[config.mk]
export PLATFORM = asap7
export DESIGN_NAME = wb_arbiter
export DESIGN_NICKNAME = d
export VERILOG_FILES = /design/src/rtl/core_pkg.sv /design/src/rtl/wb_fifo.sv /design/src/rtl/wb_arbiter.sv
export SDC_FILE = /design/constraint.sdc
export NUM_CORES = 1
export LEC_CHECK = 0
export BUFFER_PORTS_ARGS = -buffer_cell BUFx3_ASAP7_75t_R
export CELL_PAD_IN_SITES_DETAIL_PLACEMENT = 0
export CELL_PAD_IN_SITES_GLOBAL_PLACEMENT = 2
export CORE_MARGIN = 1
export CORE_UTILIZATION = 39
export CORNER = BC
export DETAILED_ROUTE_END_ITERATION = 7
export PLACE_DENSITY = 0.88
export SETUP_SLACK_MARGIN = 20.0
export SLEW_MARGIN = 20
export SYNTH_ARGS = -nofsm -noshare
export SYNTH_HDL_FRONTEND = slang
export SYNTH_SLANG_ARGS = --single-unit
[constraint.sdc]
# times in ps, capacitances in fF
create_clock -name i_clk -period 700 [get_ports i_clk]
set_clock_uncertainty 10 [all_clocks]
set_input_delay 70 -clock i_clk [delete_from_list [all_inputs] [get_ports i_clk]]
set_output_delay 70 -clock i_clk [all_outputs]
set_load 10 [all_outputs]
[src/rtl/core_pkg.sv]
// Shared core constants and the writeback entry type carried through the
// load-result FIFO and the regfile write-port registers.
package core_pkg;

  localparam int XLEN       = 32;
  localparam int NREGS      = 32;
  localparam int REG_ADDR_W = $clog2(NREGS);

  typedef struct packed {
    logic [REG_ADDR_W-1:0] rd;
    logic [XLEN-1:0]       data;
  } wb_entry_t;

endpackage

[src/rtl/wb_fifo.sv]
// Small synchronous FIFO of writeback entries buffering load-unit results
// until the regfile write port is free.
module wb_fifo
  import core_pkg::*;
#(
  parameter int DEPTH = 2,
  localparam int PTR_W = $clog2(DEPTH),
  localparam int CNT_W = PTR_W + 1
) (
  input  logic             i_clk,
  input  logic             i_rst,
  input  logic             i_push,
  input  wb_entry_t        i_data,
  input  logic             i_pop,
  output wb_entry_t        o_data,
  output logic [CNT_W-1:0] o_count,
  output logic             o_full,
  output logic             o_empty
);

  wb_entry_t        entries_q [DEPTH];
  logic [PTR_W-1:0] wrPtr_q, wrPtr_d;
  logic [PTR_W-1:0] rdPtr_q, rdPtr_d;
  logic [CNT_W-1:0] count_q, count_d;

  // DEPTH is a power of two, so the pointers wrap naturally.
  always_comb begin
    wrPtr_d = wrPtr_q;
    rdPtr_d = rdPtr_q;
    count_d = count_q;
    if (i_push) wrPtr_d = wrPtr_q + PTR_W'(1);
    if (i_pop)  rdPtr_d = rdPtr_q + PTR_W'(1);
    case ({i_push, i_pop})
      2'b10:   count_d = count_q + CNT_W'(1);
      2'b01:   count_d = count_q - CNT_W'(1);
      default: count_d = count_q;
    endcase
  end

  always_ff @(posedge i_clk or posedge i_rst) begin
    if (i_rst) begin
      wrPtr_q <= '0;
      rdPtr_q <= '0;
      count_q <= '0;
    end else begin
      wrPtr_q <= wrPtr_d;
      rdPtr_q <= rdPtr_d;
      count_q <= count_d;
    end
  end

  always_ff @(posedge i_clk) begin
    if (i_push) entries_q[wrPtr_q] <= i_data;
  end

  assign o_data  = entries_q[rdPtr_q];
  assign o_count = count_q;
  assign o_full  = (count_q == CNT_W'(DEPTH));
  assign o_empty = (count_q == '0);

endmodule

[src/rtl/wb_arbiter.sv]
// Sole owner of the regfile write port: ALU results win, buffered load
// results drain when the ALU idles, and a pending-load scoreboard stalls issue.
module wb_arbiter #(
  parameter int XLEN       = 32,
  parameter int NREGS      = 32,
  parameter int FIFO_DEPTH = 2,
  localparam int RW        = $clog2(NREGS)
) (
  input  logic             i_clk,
  input  logic             i_rst,
  input  logic             i_alu_valid,
  input  logic [RW-1:0]    i_alu_rd,
  input  logic [XLEN-1:0]  i_alu_data,
  input  logic             i_mem_valid,
  output logic             o_mem_ready,
  input  logic [RW-1:0]    i_mem_rd,
  input  logic [XLEN-1:0]  i_mem_data,
  input  logic             i_issue_valid,
  input  logic             i_issue_long,
  input  logic [RW-1:0]    i_issue_rd,
  input  logic [RW-1:0]    i_rs1,
  input  logic [RW-1:0]    i_rs2,
  output logic             o_stall,
  output logic             o_reg_write,
  output logic [RW-1:0]    o_rd,
  output logic [XLEN-1:0]  o_write_data,
  output logic [NREGS-1:0] o_pending
);

  import core_pkg::*;

  localparam int CNT_W = $clog2(FIFO_DEPTH) + 1;
  localparam logic [CNT_W-1:0] DEPTH_CNT = CNT_W'(FIFO_DEPTH);

  logic             fifoPush, fifoPop, fifoFull, fifoEmpty;
  logic [CNT_W-1:0] fifoCount;
  wb_entry_t        fifoIn, fifoHead;

  logic             regWrite_q, regWrite_d;
  logic [RW-1:0]    rd_q, rd_d;
  logic [XLEN-1:0]  writeData_q, writeData_d;
  logic [NREGS-1:0] pending_q, pending_d;
  logic [NREGS-1:0] setVec, clrVec;
  logic             issueFire;

  assign fifoIn      = '{rd: i_mem_rd, data: i_mem_data};
  assign o_mem_ready = (fifoCount < DEPTH_CNT);
  assign fifoPush    = i_mem_valid && o_mem_ready;

  wb_fifo #(.DEPTH(FIFO_DEPTH)) u_fifo (
    .i_clk  (i_clk),
    .i_rst  (i_rst),
    .i_push (fifoPush),
    .i_data (fifoIn),
    .i_pop  (fifoPop),
    .o_data (fifoHead),
    .o_count(fifoCount),
    .o_full (fifoFull),
    .o_empty(fifoEmpty)
  );

  // Strict priority: ALU first, then FIFO head; writes to x0 are swallowed.
  always_comb begin
    regWrite_d  = 1'b0;
    rd_d        = rd_q;
    writeData_d = writeData_q;
    fifoPop     = 1'b0;
    if (i_alu_valid) begin
      regWrite_d  = (i_alu_rd != '0);
      rd_d        = i_alu_rd;
      writeData_d = i_alu_data;
    end else if (!fifoEmpty) begin
      fifoPop     = 1'b1;
      regWrite_d  = (fifoHead.rd != '0);
      rd_d        = fifoHead.rd;
      writeData_d = fifoHead.data;
    end
  end

  // The FIFO-full term keeps new ALU work out so buffered loads can drain.
  assign o_stall = i_issue_valid &&
                   ((pending_q[i_rs1] && (i_rs1 != '0)) ||
                    (pending_q[i_rs2] && (i_rs2 != '0)) ||
                    (pending_q[i_issue_rd] && (i_issue_rd != '0)) ||
                    fifoFull);

  assign issueFire = i_issue_valid && i_issue_long && !o_stall && (i_issue_rd != '0);

  // A new long issue to a register drained on the same edge keeps it pending.
  always_comb begin
    setVec = '0;
    clrVec = '0;
    if (issueFire) setVec[i_issue_rd] = 1'b1;
    if (fifoPop && (fifoHead.rd != '0)) clrVec[fifoHead.rd] = 1'b1;
    pending_d = (pending_q & ~clrVec) | setVec;
  end

  always_ff @(posedge i_clk or posedge i_rst) begin
    if (i_rst) begin
      regWrite_q  <= 1'b0;
      rd_q        <= '0;
      writeData_q <= '0;
      pending_q   <= '0;
    end else begin
      regWrite_q  <= regWrite_d;
      rd_q        <= rd_d;
      writeData_q <= writeData_d;
      pending_q   <= pending_d;
    end
  end

  assign o_reg_write  = regWrite_q;
  assign o_rd         = rd_q;
  assign o_write_data = writeData_q;
  assign o_pending    = pending_q;

endmodule

Yosys cells after proc, flatten, opt, wreduce, memory -nomap -nowiden:

Memory sizes are Yosys's and may differ from the RTL's.
Cells that the tools add are included.

* memories: 1
* bits of input ports: 95
* word-level logic and storage cells: 71
* bits in writable memories: 74
* flip-flop bits (word level): 74

Memories
* u_fifo.entries_q: depth 2, width 37, read ports 1, clocked after memory_dff 0, write ports 1, line wb_fifo.sv:21 `wb_entry_t entries_q [DEPTH];`

* bitwise gates (word level): 3
* add/subtract/negate cells: 4
* equal/unequal tests: 4
* multiplexer cells: 23
* magnitude comparators: 7
* reductions and logical operators: 22

Operators by type and width (count)
* $mux W32: 4
* $and A32 B32 Y32: 1
* $not A32 Y32: 1
* $or A32 B32 Y32: 1
* $reduce_bool A5 Y1: 5
* $lt A5 B6 Y1 const B: 4
* $bmux W1 S5: 3
* $logic_and A1 B1 Y1: 11
* $mux W1: 11
* $demux W1 S5: 2
* $ge A5 B1 Y1 const B: 2
* $mux W5: 2
* $eq A2 B2 Y1 const B: 2
* $pmux W2 S2: 1
* $logic_or A1 B1 Y1: 3
* $add A1 B1 Y1 const B: 2
* $add A2 B1 Y2 const B: 1
* $eq A2 B1 Y1 const B: 1
* $logic_not A2 Y1: 1
* $lt A2 B2 Y1 const B: 1
* $ne A2 B2 Y1 const B: 1
* $reduce_bool A2 Y1: 1
* $sub A2 B1 Y2 const B: 1
* $logic_not A1 Y1: 1

Depth between registers and ports, before layout:

Gate-level depths: netlist (run 1).

* word-level depth: 12
* mapped depth: 11
* mapped depth without buffers: 7

Hierarchy:

Synthesis (run 1) repeated with hierarchy kept, for this count alone.

* cells, all modules: 999
* area, all modules: 123.055 µm²

By module, submodules not included
* wb_arbiter: sequential area each 26.157 µm², times used 1, cells an instance 614, area an instance 72.798 µm²
* wb_fifo: sequential area each 23.095 µm², times used 1, cells an instance 385, area an instance 50.257 µm²

Worst setup path after synthesis (run 1):

Ideal clock, no wire load.

* kind: input to output
* from: input port i_rs1[0]
* to: output port o_stall
* path slack: 357.7 ps
* arrival time: 262.3 ps
* stages: 10
* data required time: 620.0 ps
* cells stage by stage: BUFx6f -> BUFx12f -> NOR2x2 -> AO21x1 -> OA211x2 -> AO32x1 -> AO221x1 -> OR5x1 -> BUFx6f -> AND2x2

* word-level cells in the longest chain between the ends: 7

RTL lines
* from (decl): line wb_arbiter.sv:21 `input logic [RW-1:0] i_rs1,`
* $bmux W1 S5: line wb_arbiter.sv:82 `((pending_q[i_rs1] && (i_rs1 != '0)) ||`
* $mux W1 (implied by the code): line wb_arbiter.sv:82
* $logic_and A1 B1 Y1 *: line wb_arbiter.sv:82
* $logic_or A1 B1 Y1 *: line wb_arbiter.sv:82
* $logic_or A1 B1 Y1 *: line wb_arbiter.sv:83 `(pending_q[i_rs2] && (i_rs2 != '0)) ||`
* $logic_or A1 B1 Y1 *: line wb_arbiter.sv:84 `(pending_q[i_issue_rd] && (i_issue_rd != '0)) ||`
* $logic_and A1 B1 Y1 *: line wb_arbiter.sv:81 `assign o_stall = i_issue_valid &&`
* to (decl): line wb_arbiter.sv:23 `output logic o_stall,`

Every way passes the cells marked *; elsewhere a longest branch is shown, timed or not. The select of a mux whose other input is x is not followed.

Worst setup path after layout (run 1):

* from: register u_fifo.rdPtr_q
* to: register pending_q[13] (netlist: o_pending[13])

* word-level cells in the longest chain between the ends: 9

RTL lines
* from (decl): line wb_fifo.sv:23 `logic [PTR_W-1:0] rdPtr_q, rdPtr_d;`
* from (signal assigned): line wb_fifo.sv:47 `rdPtr_q <= rdPtr_d;`
* $mem_v2 Z2 W37 *
* $lt A5 B6 Y1 (implied by the code) / $ge A5 B1 Y1 (equally long branches): line wb_arbiter.sv:94 `if (fifoPop && (fifoHead.rd != '0)) clrVec[fifoHead.rd] = 1'b1;`
* $logic_and A1 B1 Y1 (implied by the code): line wb_arbiter.sv:94
* $mux W1 (implied by the code): line wb_arbiter.sv:94
* $demux W1 S5: line wb_arbiter.sv:94
* $mux W32 *: line wb_arbiter.sv:94
* $not A32 Y32 *: line wb_arbiter.sv:95 `pending_d = (pending_q & ~clrVec) | setVec;`
* $and A32 B32 Y32 *: line wb_arbiter.sv:95
* $or A32 B32 Y32 *: line wb_arbiter.sv:95
* via pending_d[13]: line wb_arbiter.sv:42 `logic [NREGS-1:0] pending_q, pending_d;`
* to (signal assigned): line wb_arbiter.sv:108 `pending_q <= pending_d;`
* to (decl): line wb_arbiter.sv:42

Mark *: on every way through the listed nets, which the timed path passes. The rest lies on a longest branch.
A chain may end at the register's enable or synchronous reset.

==> metrics.csv, run 1 <==
stage,metric,value,unit
place,number of port buffers,165,
layout,final core occ,0.473,
logic_synthesis,ys flop type,DFFHQNx1,
die,chip width,19.4,um
place,dpl cells,1216,
die,I/O pins,167,
drt,WL/cell,2.25,um
layout,Final Non-Filler Cells,1252,
critical_path,worst stage delay on the critical path,122,ps
timing,period utilisation layout,0.548,
layout,Final #Nets,1206,
pwr,P_leak,0.0774,uW
die,die area,376,sq um
worst_hold_path,HP Class,in -> reg,
critical_path,crit start category,register,
critical_path,most frequent CP cell,INVx1,
clock_network,clock latency on the worst-skew pair,63,ps
logic_synthesis,Synth Instances,912,
timing,final slew viol count,0,
worst_hold_path,min-delay src,i_alu_data[22],
clock_network,Num CTS Buffers,17,
drt,Vias/cell,7.12,
critical_path,CP Capture Type,register,
critical_path,Reg2Reg Depth,7,
critical_path,worst reg-to-reg setup slack,316,ps
place,hpwl dp,2050,um
layout,Fill cells,1640,
clock_network,H-Tree Depth,4,
layout,area growth from synthesis to layout,20.0,%
critical_path,"Slowest-stage cell, CP",DFFASRHQNx1,
die,Die Height,19.4,um
die,num rows,64,
logic_synthesis,Post-synth ARST share,0.497,
drt,first-pass iteration count of the detailed router,4,
critical_path,reg2reg start,u_fifo.rdPtr_q,
critical_path,worst endpoint data arrival time,419,ps
drt,Routed Antenna Nets,0,
global_routing,Global Route Usage Sum,0.0901,
critical_path,Buf/Inv on CP,3,
timing,TNS Setup,0,ps
pwr,Max IR drop VDD,3.68,mV
drt,wire length on M3,1310,um
timing,Rel. slew slack,0.254,
critical_path,CP Max Fanout,39,
place,routability cong.,0.570,
clock_network,clock root buffer,BUFx4,
die,initial cell density of the core,0.394,
drt,drt initial violations,201,
timing,fin crit period,384,ps
place,worst slack at placement,315,ps
drt,M4 WL,242,um
global_routing,largest net degree at the start of global routing,75,
layout,"most common cell after layout, fill and taps aside",BUFx3,
global_routing,number of global-route vias before repair,8129,
critical_path,Worst R2R End,o_pending[13],
clock_network,"CTS clk-pin slew, worst paths",14,ps
timing,final setup fails,0,
drt,routed length on M2,1160,um
clock_network,"Setup Fix Bufs, Post-CTS",0,
pwr,PD cells,15600,nW/um^2
drt,DRC,0,
drt,Top Metal Used,M5,
layout,Multi-input gate area,58.4,sq um
status,status,"complete, no violations",
timing,worst slew pin tran,239,ps
worst_hold_path,Hold Crit Depth,3,
logic_synthesis,Post-Syn Area,118,sq um
logic_synthesis,Mapped Avg Cell Area,0.129,sq um
clock_network,CTS tree,built,
drt,final wirelength,2820,um
critical_path,crit-path cells,INVx1 > BUFx3 > AOI21x1 > INVx1 > AND3x1 > AO21x1 > OAI21x1,
drt,DR vias,8911,
clock_network,Resized cells post-CTS,0,
clock_network,clk buf depth,2,
timing,final hold vios,0,
clock_network,clock sinks,147,
worst_hold_path,Hold EP,o_write_data[22],
timing,Fmax,2610,MHz
logic_synthesis,Ys Warns,1,
clock_network,"Hold-fix buffers, CTS",0,
global_routing,first-pass GRT wire length,4320,um
layout,Antenna Cells,0,
global_routing,gr ovfl total,0,
critical_path,crit-path leading delay family,buffers and inverters,
logic_synthesis,"Distinct cells, synth",34,
layout,most frequent cells in the layout,"168 x BUFx3, 147 x AO21x1, 99 x INVx1",
layout,layout cell share with drive strength beyond 1,0.310,
run,Max Cap Viol,0,
die,CORE AREA,300,sq um
layout,register area,49.3,sq um
timing,RSZ-0062 raised after global routing,no,
logic_synthesis,synthesis-stage register bit count,147,
critical_path,"Req. time, crit path",735,ps
critical_path,critical path class,reg -> reg,
timing,post-route setup slack,316,ps
logic_synthesis,"Seq/Total Area, Yosys",0.417,
==> worst max path at each step <==
| stage | startpoint | to | slack (ps) | depth (start not counted) |
|---|---|---|---|---|
| 2_1_floorplan | i_rs1[0] | o_stall | 358 | 10 |
| 3_3_place_gp | u_fifo.rdPtr_q | o_pending[17] | 317 | 7 |
| 3_5_place_dp | u_fifo.rdPtr_q | o_pending[21] | 315 | 7 |
| 4_1_cts | u_fifo.rdPtr_q | o_pending[5] | 311 | 7 |
| 5_1_grt | u_fifo.rdPtr_q | o_pending[13] | 296 | 7 |
| 6_report | u_fifo.rdPtr_q | o_pending[13] | 316 | 7 |
==> where the power goes <==
part           switching [uW]  internal (uW)  leakage (uW)  total, uW
Combinational             641            493        0.0521       1130
Sequential                160            588        0.0203        747
Clock                     155            172       0.00500        327
Total                     955           1250        0.0774       2210
==> metrics by stage <==
| stage | cell area (sq um) | hold WS, ps | total power (uW) |
|---|---|---|---|
| 6_report | 142 | 5.34 | 2210 |
| 2_1_floorplan | 121 | 28.0 | 1670 |
| 3_3_place_gp | 134 | 29.2 | 1880 |
| 3_5_place_dp | 134 | 29.3 | 1880 |
| 5_1_grt | 142 | 2.74 | 2280 |
| 4_1_cts | 140 | 3.86 | 2210 |
==> logic make-up after synthesis <==
group	Yosys count	synth area share
AOI/OAI and AO/OA	309	0.276
xor gates and xnor gates	4	0.00543
buffers and inverters	165	0.0874
DFF	147	0.417
other	2	0.000741
and+or+nand+nor	285	0.214
==> metal layers <==
metal / global-route usage / up-vias
M1: - / 3396
M5: 0.0281 / 0
M2: 0.218 / 4897
M4: 0.0272 / 110
M7: 0 / -
M3: 0.168 / 508
M6: 0 / 0
==> flip-flops by register name, indices dropped and copies added (netlist names) <==
register	flops
u_fifo.entries_q	74
o_write_data	32
o_pending	31
o_rd	5
u_fifo.o_count	2
o_reg_write	1
u_fifo.rdPtr_q	1
u_fifo.wrPtr_q	1
==> worst reg2reg max path, stage by stage (launching register included) <==
cell and delay, ps:
DFFASRHQNx1 122, INVx1 81, BUFx3 48, AOI21x1 29, INVx1 12, AND3x1 31, AO21x1 27, OAI21x1 6
==> final cells by class <==
cell class	instances	share of cell area
tie	74	0.0228
sequential	147	0.348
inverter	101	0.0316
clock inverter	14	0.0200
clock buffer	18	0.0269
timing repair buffer	172	0.112
multi-input combinational	598	0.412
tap	128	0.0263
==> cell usage after synthesis (all sizes together), types with 3 or more instances <==
cell	number	area [sq um]
OR5	4	0.467
XNOR2	4	0.642
AO221	11	1.60
OR4	3	0.306
NOR2	87	7.67
AO21	147	12.9
OA21	14	1.43
BUF	64	5.86
AND4	5	0.510
AOI21	38	4.43
OAI21	31	3.62
OR3	10	0.875
AND2	58	5.07
OA211	53	6.18
DFFHQN	74	21.6
AND3	34	2.97
NAND2	82	7.17
DFFASRHQN	73	27.7
AO222	9	1.57
INV	101	4.46
(Power assumes the default switching activity.)
==> inputs of run 2 (changes only) <==
Settings changed: CORE_UTILIZATION 39 to 37, PLACE_DENSITY 0.88 to 0.85.
Clock period 700 ps to 369 ps, I/O delays scaled along.
==> run 2 against run 1 <==
  * Routed wire length grew 8.7%
  * Non-clock buffer count grew 232
  * Core utilization grew 3.3 points
  * Sequential cell count is the same
  * Setup slack lost 290 ps
  * Largest cell class unchanged
  * Cell area grew 12%
  * Critical path depth grew 1
==> metrics.csv, run 2 (synthesized netlist as in run 1, its figures left out) <==
stage,metric,value,unit
layout,register area,49.3,sq um
critical_path,worst stage delay on the critical path,57,ps
critical_path,CP Capture Type,primary output,
worst_hold_path,HP Class,in -> async,
pwr,sequential power share,0.326,
place,number of port buffers,165,
timing,final slew viol count,0,
die,initial cell density of the core,0.377,
die,die area,394,sq um
pwr,Max IR drop VDD,6.43,mV
critical_path,crit start category,register,
layout,Final Non-Filler Cells,1486,
critical_path,Worst R2R End,o_pending[15],
layout,most frequent cells in the layout,"227 x BUFx2, 175 x BUFx3, 147 x AO21x1",
drt,final wirelength,3070,um
clock_network,clock latency on the worst-skew pair,64,ps
layout,layout cell share with drive strength beyond 1,0.428,
critical_path,"Slowest-stage cell, CP",DFFASRHQNx1,
clock_network,clock sinks,147,
die,CORE AREA,313,sq um
clock_network,Resized cells post-CTS,0,
critical_path,worst endpoint data arrival time,293,ps
layout,Multi-input gate area,58.4,sq um
drt,drt initial violations,276,
global_routing,largest net degree at the start of global routing,49,
clock_network,clk buf depth,2,
timing,final hold vios,0,
status,status,"complete, no violations",
drt,Vias/cell,6.66,
pwr,PD cells,27200,nW/um^2
place,Placed Area,135,sq um
timing,post-route setup slack,28.6,ps
clock_network,Num CTS Buffers,17,
timing,TNS Setup,0,ps
clock_network,H-Tree Depth,4,
timing,RSZ-0062 raised after global routing,no,
place,hpwl dp,2130,um
run,Max Cap Viol,0,
pwr,Pint,2430,uW
layout,Largest register FFs,74,
layout,final instance area,158,sq um
die,num rows,65,
pwr,P_leak,0.0866,uW
critical_path,critical path class,reg -> out,
timing,final setup fails,0,
pwr,Comb pwr share,0.531,
layout,area growth from synthesis to layout,33.9,%
layout,Reg with most FFs,u_fifo.entries_q,
drt,DRC,0,
critical_path,crit-path cells,NAND2x1 > OA211x2 > OR3x1 > AO32x1 > AO221x1 > OR5x1 > AND2x2 > BUFx3,
clock_network,"CTS clk-pin slew, worst paths",16,ps
clock_network,CTS tree,built,
critical_path,reg2reg start,o_pending[7],
die,Die Height,19.9,um
timing,Rel. slew slack,0.481,
timing,period utilisation layout,0.922,
die,I/O pins,167,
drt,WL/cell,2.07,um
pwr,sw frac,0.436,
layout,Final #Nets,1438,
global_routing,gr ovfl total,0,
critical_path,CP Max Fanout,4,
layout,Fill cells,1700,
drt,first-pass iteration count of the detailed router,4,
critical_path,Reg2Reg Depth,8,
critical_path,worst reg-to-reg setup slack,66,ps
clock_network,clock root buffer,BUFx4,
timing,fin crit period,340,ps
critical_path,"Req. time, crit path",322,ps
die,chip width,19.9,um
place,dpl cells,1226,
global_routing,first-pass GRT wire length,4720,um
global_routing,number of global-route vias before repair,9420,
global_routing,Global Route Usage Sum,0.0946,
drt,DR vias,9891,
layout,Antenna Cells,0,
place,worst slack at placement,47.6,ps
pwr,Sw Pwr,1880,uW
drt,Routed Antenna Nets,0,
place,routability cong.,0.591,
pwr,power share of the clock group,0.143,
timing,Fmax,2940,MHz
layout,"most common cell after layout, fill and taps aside",BUFx2,
timing,worst slew pin tran,166,ps
## run 2: cell types whose count changed in the layout (fill, tap and decap cells not counted), moves of 2 or more
cell and change:
BUFx2 +227, BUFx3 +7, BUFx16f -3, BUFx6f +2
INVx3 -2, INVx8 +2
## run 2: power groups by stage
stage          clock (uW)  combinational (uW)  sequential (uW)
4_1_cts               618                2290             1410
6_report              614                2290             1410
3_5_place_dp            0                2160             1420
5_1_grt               637                2380             1420
2_1_floorplan           0                1810             1360
3_3_place_gp            0                2150             1420
## run 2: worst max path at each step
stage,start,to,slack (ps),depth (start not counted)
after floorplan,o_pending[5],o_stall,68,8
after global placement,i_rs2[0],o_pending[25],48,9
after detailed placement,i_rs2[0],o_pending[31],48,9
after CTS,o_pending[3],o_stall,28,8
after global routing,o_pending[5],o_stall,20,8
final,o_pending[7],o_stall,29,8
## run 2: what timing repair did
item                                   in CTS  in global routing
hold buffers                              222                  5
setup endpoints to repair                   0                  1
setup buffers                               0                  1
endpoints found under the hold margin     131                  8
## run 2: area by class of cell
cell class                      instances  share of cell area
Clock buffer                           18              0.0220
Clock inverter                         14              0.0208
Inverter                              101              0.0283
Multi-Input combinational cell        598               0.369
Sequential cell                       147               0.312
Tap cell                              130              0.0240
Tie cell                               74              0.0205
Timing Repair Buffer                  404               0.203
## run 2: metrics by stage
| step | utilization | total power [uW] | hold slack (ps) |
|---|---|---|---|
| after floorplan | - | 3170 | 27.7 |
| after global placement | 0.431 | 3570 | 29.4 |
| after detailed placement | 0.431 | 3580 | 29.4 |
| after CTS | 0.504 | 4310 | 0.178 |
| after global routing | 0.506 | 4440 | 0.0450 |
| final | 0.506 | 4310 | 0.767 |
## run 2: critical path: cells and delay by family (launching register included)
family	cells	cell delay, ps
and+or+nand+nor	4	81
AOI/OAI and AO/OA	3	70
DFF	1	57
buffers and inverters	1	20
## run 2: per-layer routing
metal | GRT usage | wire length (um) | vias up | share of wire
M7 | 0 | 0 | - | 0
M1 | - | - | 3860 | -
M2 | 0.219 | 1210 | 5335 | 0.39
M6 | 0 | 0 | 0 | 0
M5 | 0.0233 | 114 | 0 | 0.037
M3 | 0.191 | 1480 | 577 | 0.48
M4 | 0.0276 | 260 | 119 | 0.085
==> inputs of run 3 (changes only) <==
Settings changed: CELL_PAD_IN_SITES_GLOBAL_PLACEMENT 2 to 1, CORE_UTILIZATION 37 to 48, PLACE_DENSITY 0.85 to 0.89.
Clock period 369 ps to 431 ps, I/O delays scaled along.
==> run 3 against run 2 <==
  * Sequential cell count unchanged
  * Die area down 21%
  * Count of clock-buffer cells in the layout up 7
  * Global-route usage up 1.1 points
  * Register-to-register slack better by 54 ps
  * Non-clock buffer count down 91
  * Combinational power down 18%
  * Critical path depth unchanged
  * Sequential power down 13%
  * Setup slack better by 53 ps
  * Critical endpoint unchanged
==> metrics.csv, run 3 (synthesized netlist as in run 1, its figures left out) <==
stage,metric,value,unit
worst_hold_path,HP Class,in -> async,
drt,routed length on M2,1040,um
layout,Antenna Cells,0,
timing,TNS Setup,0,ps
place,hpwl dp,1950,um
pwr,PD cells,24200,nW/um^2
die,die area,313,sq um
run,Max Cap Viol,0,
drt,M4 WL,259,um
clock_network,"CTS clk-pin slew, worst paths",11,ps
place,routability cong.,0.590,
global_routing,number of global-route vias before repair,8818,
place,Placed Area,134,sq um
clock_network,CTS tree,built,
layout,Reg with most FFs,u_fifo.entries_q,
die,Die Height,17.7,um
clock_network,Resized cells post-CTS,0,
drt,DRC,0,
die,CORE AREA,240,sq um
timing,fin crit period,349,ps
global_routing,Global Route Usage Sum,0.105,
timing,worst slew pin tran,186,ps
place,number of port buffers,165,
die,initial cell density of the core,0.492,
global_routing,gr ovfl total,0,
drt,first-pass iteration count of the detailed router,4,
timing,final slew viol count,0,
critical_path,CP Capture Type,primary output,
drt,Routed Antenna Nets,0,
critical_path,CP Max Fanout,4,
clock_network,Num CTS Buffers,17,
drt,final wirelength,2760,um
global_routing,first-pass GRT wire length,4300,um
clock_network,clock root buffer,BUFx4,
critical_path,worst endpoint data arrival time,296,ps
timing,period utilisation layout,0.811,
timing,final setup fails,0,
critical_path,worst stage delay on the critical path,58,ps
pwr,P_leak,0.0828,uW
drt,WL/cell,2.00,um
drt,DR vias,9447,
layout,most frequent cells in the layout,"171 x BUFx3, 147 x AO21x1, 143 x BUFx2",
clock_network,clock sinks,147,
status,status,"complete, no violations",
pwr,Tot Pwr,3620,uW
critical_path,"Req. time, crit path",378,ps
layout,final core occ,0.623,
critical_path,crit-path cells,NAND2x1 > OA211x2 > OA211x2 > AO32x1 > AO221x1 > OR5x1 > AND2x2 > BUFx3,
drt,drt initial violations,264,
drt,Vias/cell,6.85,
die,I/O pins,167,
critical_path,critical path class,reg -> out,
layout,area growth from synthesis to layout,26.8,%
critical_path,crit start category,register,
layout,layout cell share with drive strength beyond 1,0.387,
pwr,Max IR drop VDD,8.79,mV
die,num rows,57,
drt,Top Metal Used,M5,
drt,wire length on M3,1340,um
timing,RSZ-0062 raised after global routing,no,
clock_network,H-Tree Depth,4,
clock_network,clock latency on the worst-skew pair,63,ps
die,chip width,17.7,um
critical_path,"Slowest-stage cell, CP",DFFASRHQNx1,
global_routing,largest net degree at the start of global routing,53,
timing,Fmax,2860,MHz
layout,Largest register FFs,74,
layout,"most common cell after layout, fill and taps aside",BUFx3,
timing,Rel. slew slack,0.420,
critical_path,most frequent CP cell,OA211x2,
timing,final hold vios,0,
layout,Final #Nets,1347,
clock_network,clk buf depth,2,
layout,final instance area,150,sq um
## run 3: path summary, 6_finish.rpt
check	slack (ps)	startpoint	cells after the start	end
setup / recovery	82	o_pending[3]	8	o_stall
hold / removal	4	i_rst	2	o_write_data[11]
setup reg to reg	119	u_fifo.rdPtr_q	6	o_pending[1]
hold reg to reg	29	o_write_data[4]	1	o_write_data[4]
max in group asynchronous	307	i_rst	3	o_write_data[21]
min in group i_clk	7	i_mem_data[22]	4	u_fifo.entries_q[0][22]
## run 3: layout make-up
type / count / area [sq um]
Clock buffer: 25 / 5.04
Clock inverter: 7 / 0.510
Fill cell: 1321 / 90.5
Inverter: 101 / 4.48
Multi-Input combinational cell: 598 / 58.4
Sequential cell: 147 / 49.3
Tap cell: 114 / 3.32
Tie cell: 74 / 3.24
Timing Repair Buffer: 313 / 25.5
## run 3: repair_timing
item | CTS | global route
endpoints found under the setup margin | 0 | 0
setup buffers | 0 | 0
hold buffers | 132 | 8
endpoints found under the hold margin | 112 | 8
## run 3: power breakdown
group	internal [uW]	switching, uW
sequential	956	260
combinational	812	1060
clock	334	206
## run 3: layer usage
metal	global-route usage	vias to the layer above
M1	-	3678
M3	0.211	597
M4	0.0303	119
M6	0	0
M2	0.240	5053
M7	0	-
M5	0.0346	0
## run 3: per-stage QoR
step	hold WS [ps]	setup slack, ps	cells
6_report	4.07	81.5	1379
5_1_grt	4.35	74.0	1379
4_1_cts	0.145	81.0	1371
3_5_place_dp	29.5	101	1207
3_3_place_gp	29.3	104	1207
2_1_floorplan	28.0	124	984
## run 3: critical path, delay by kind of cell, from the launching register on
kind / cells / cell delay, ps
AO/OA/AOI/OAI: 4 / 91
flip-flops: 1 / 58
AND/OR/NAND/NOR: 3 / 63
buffers and inverters: 1 / 20
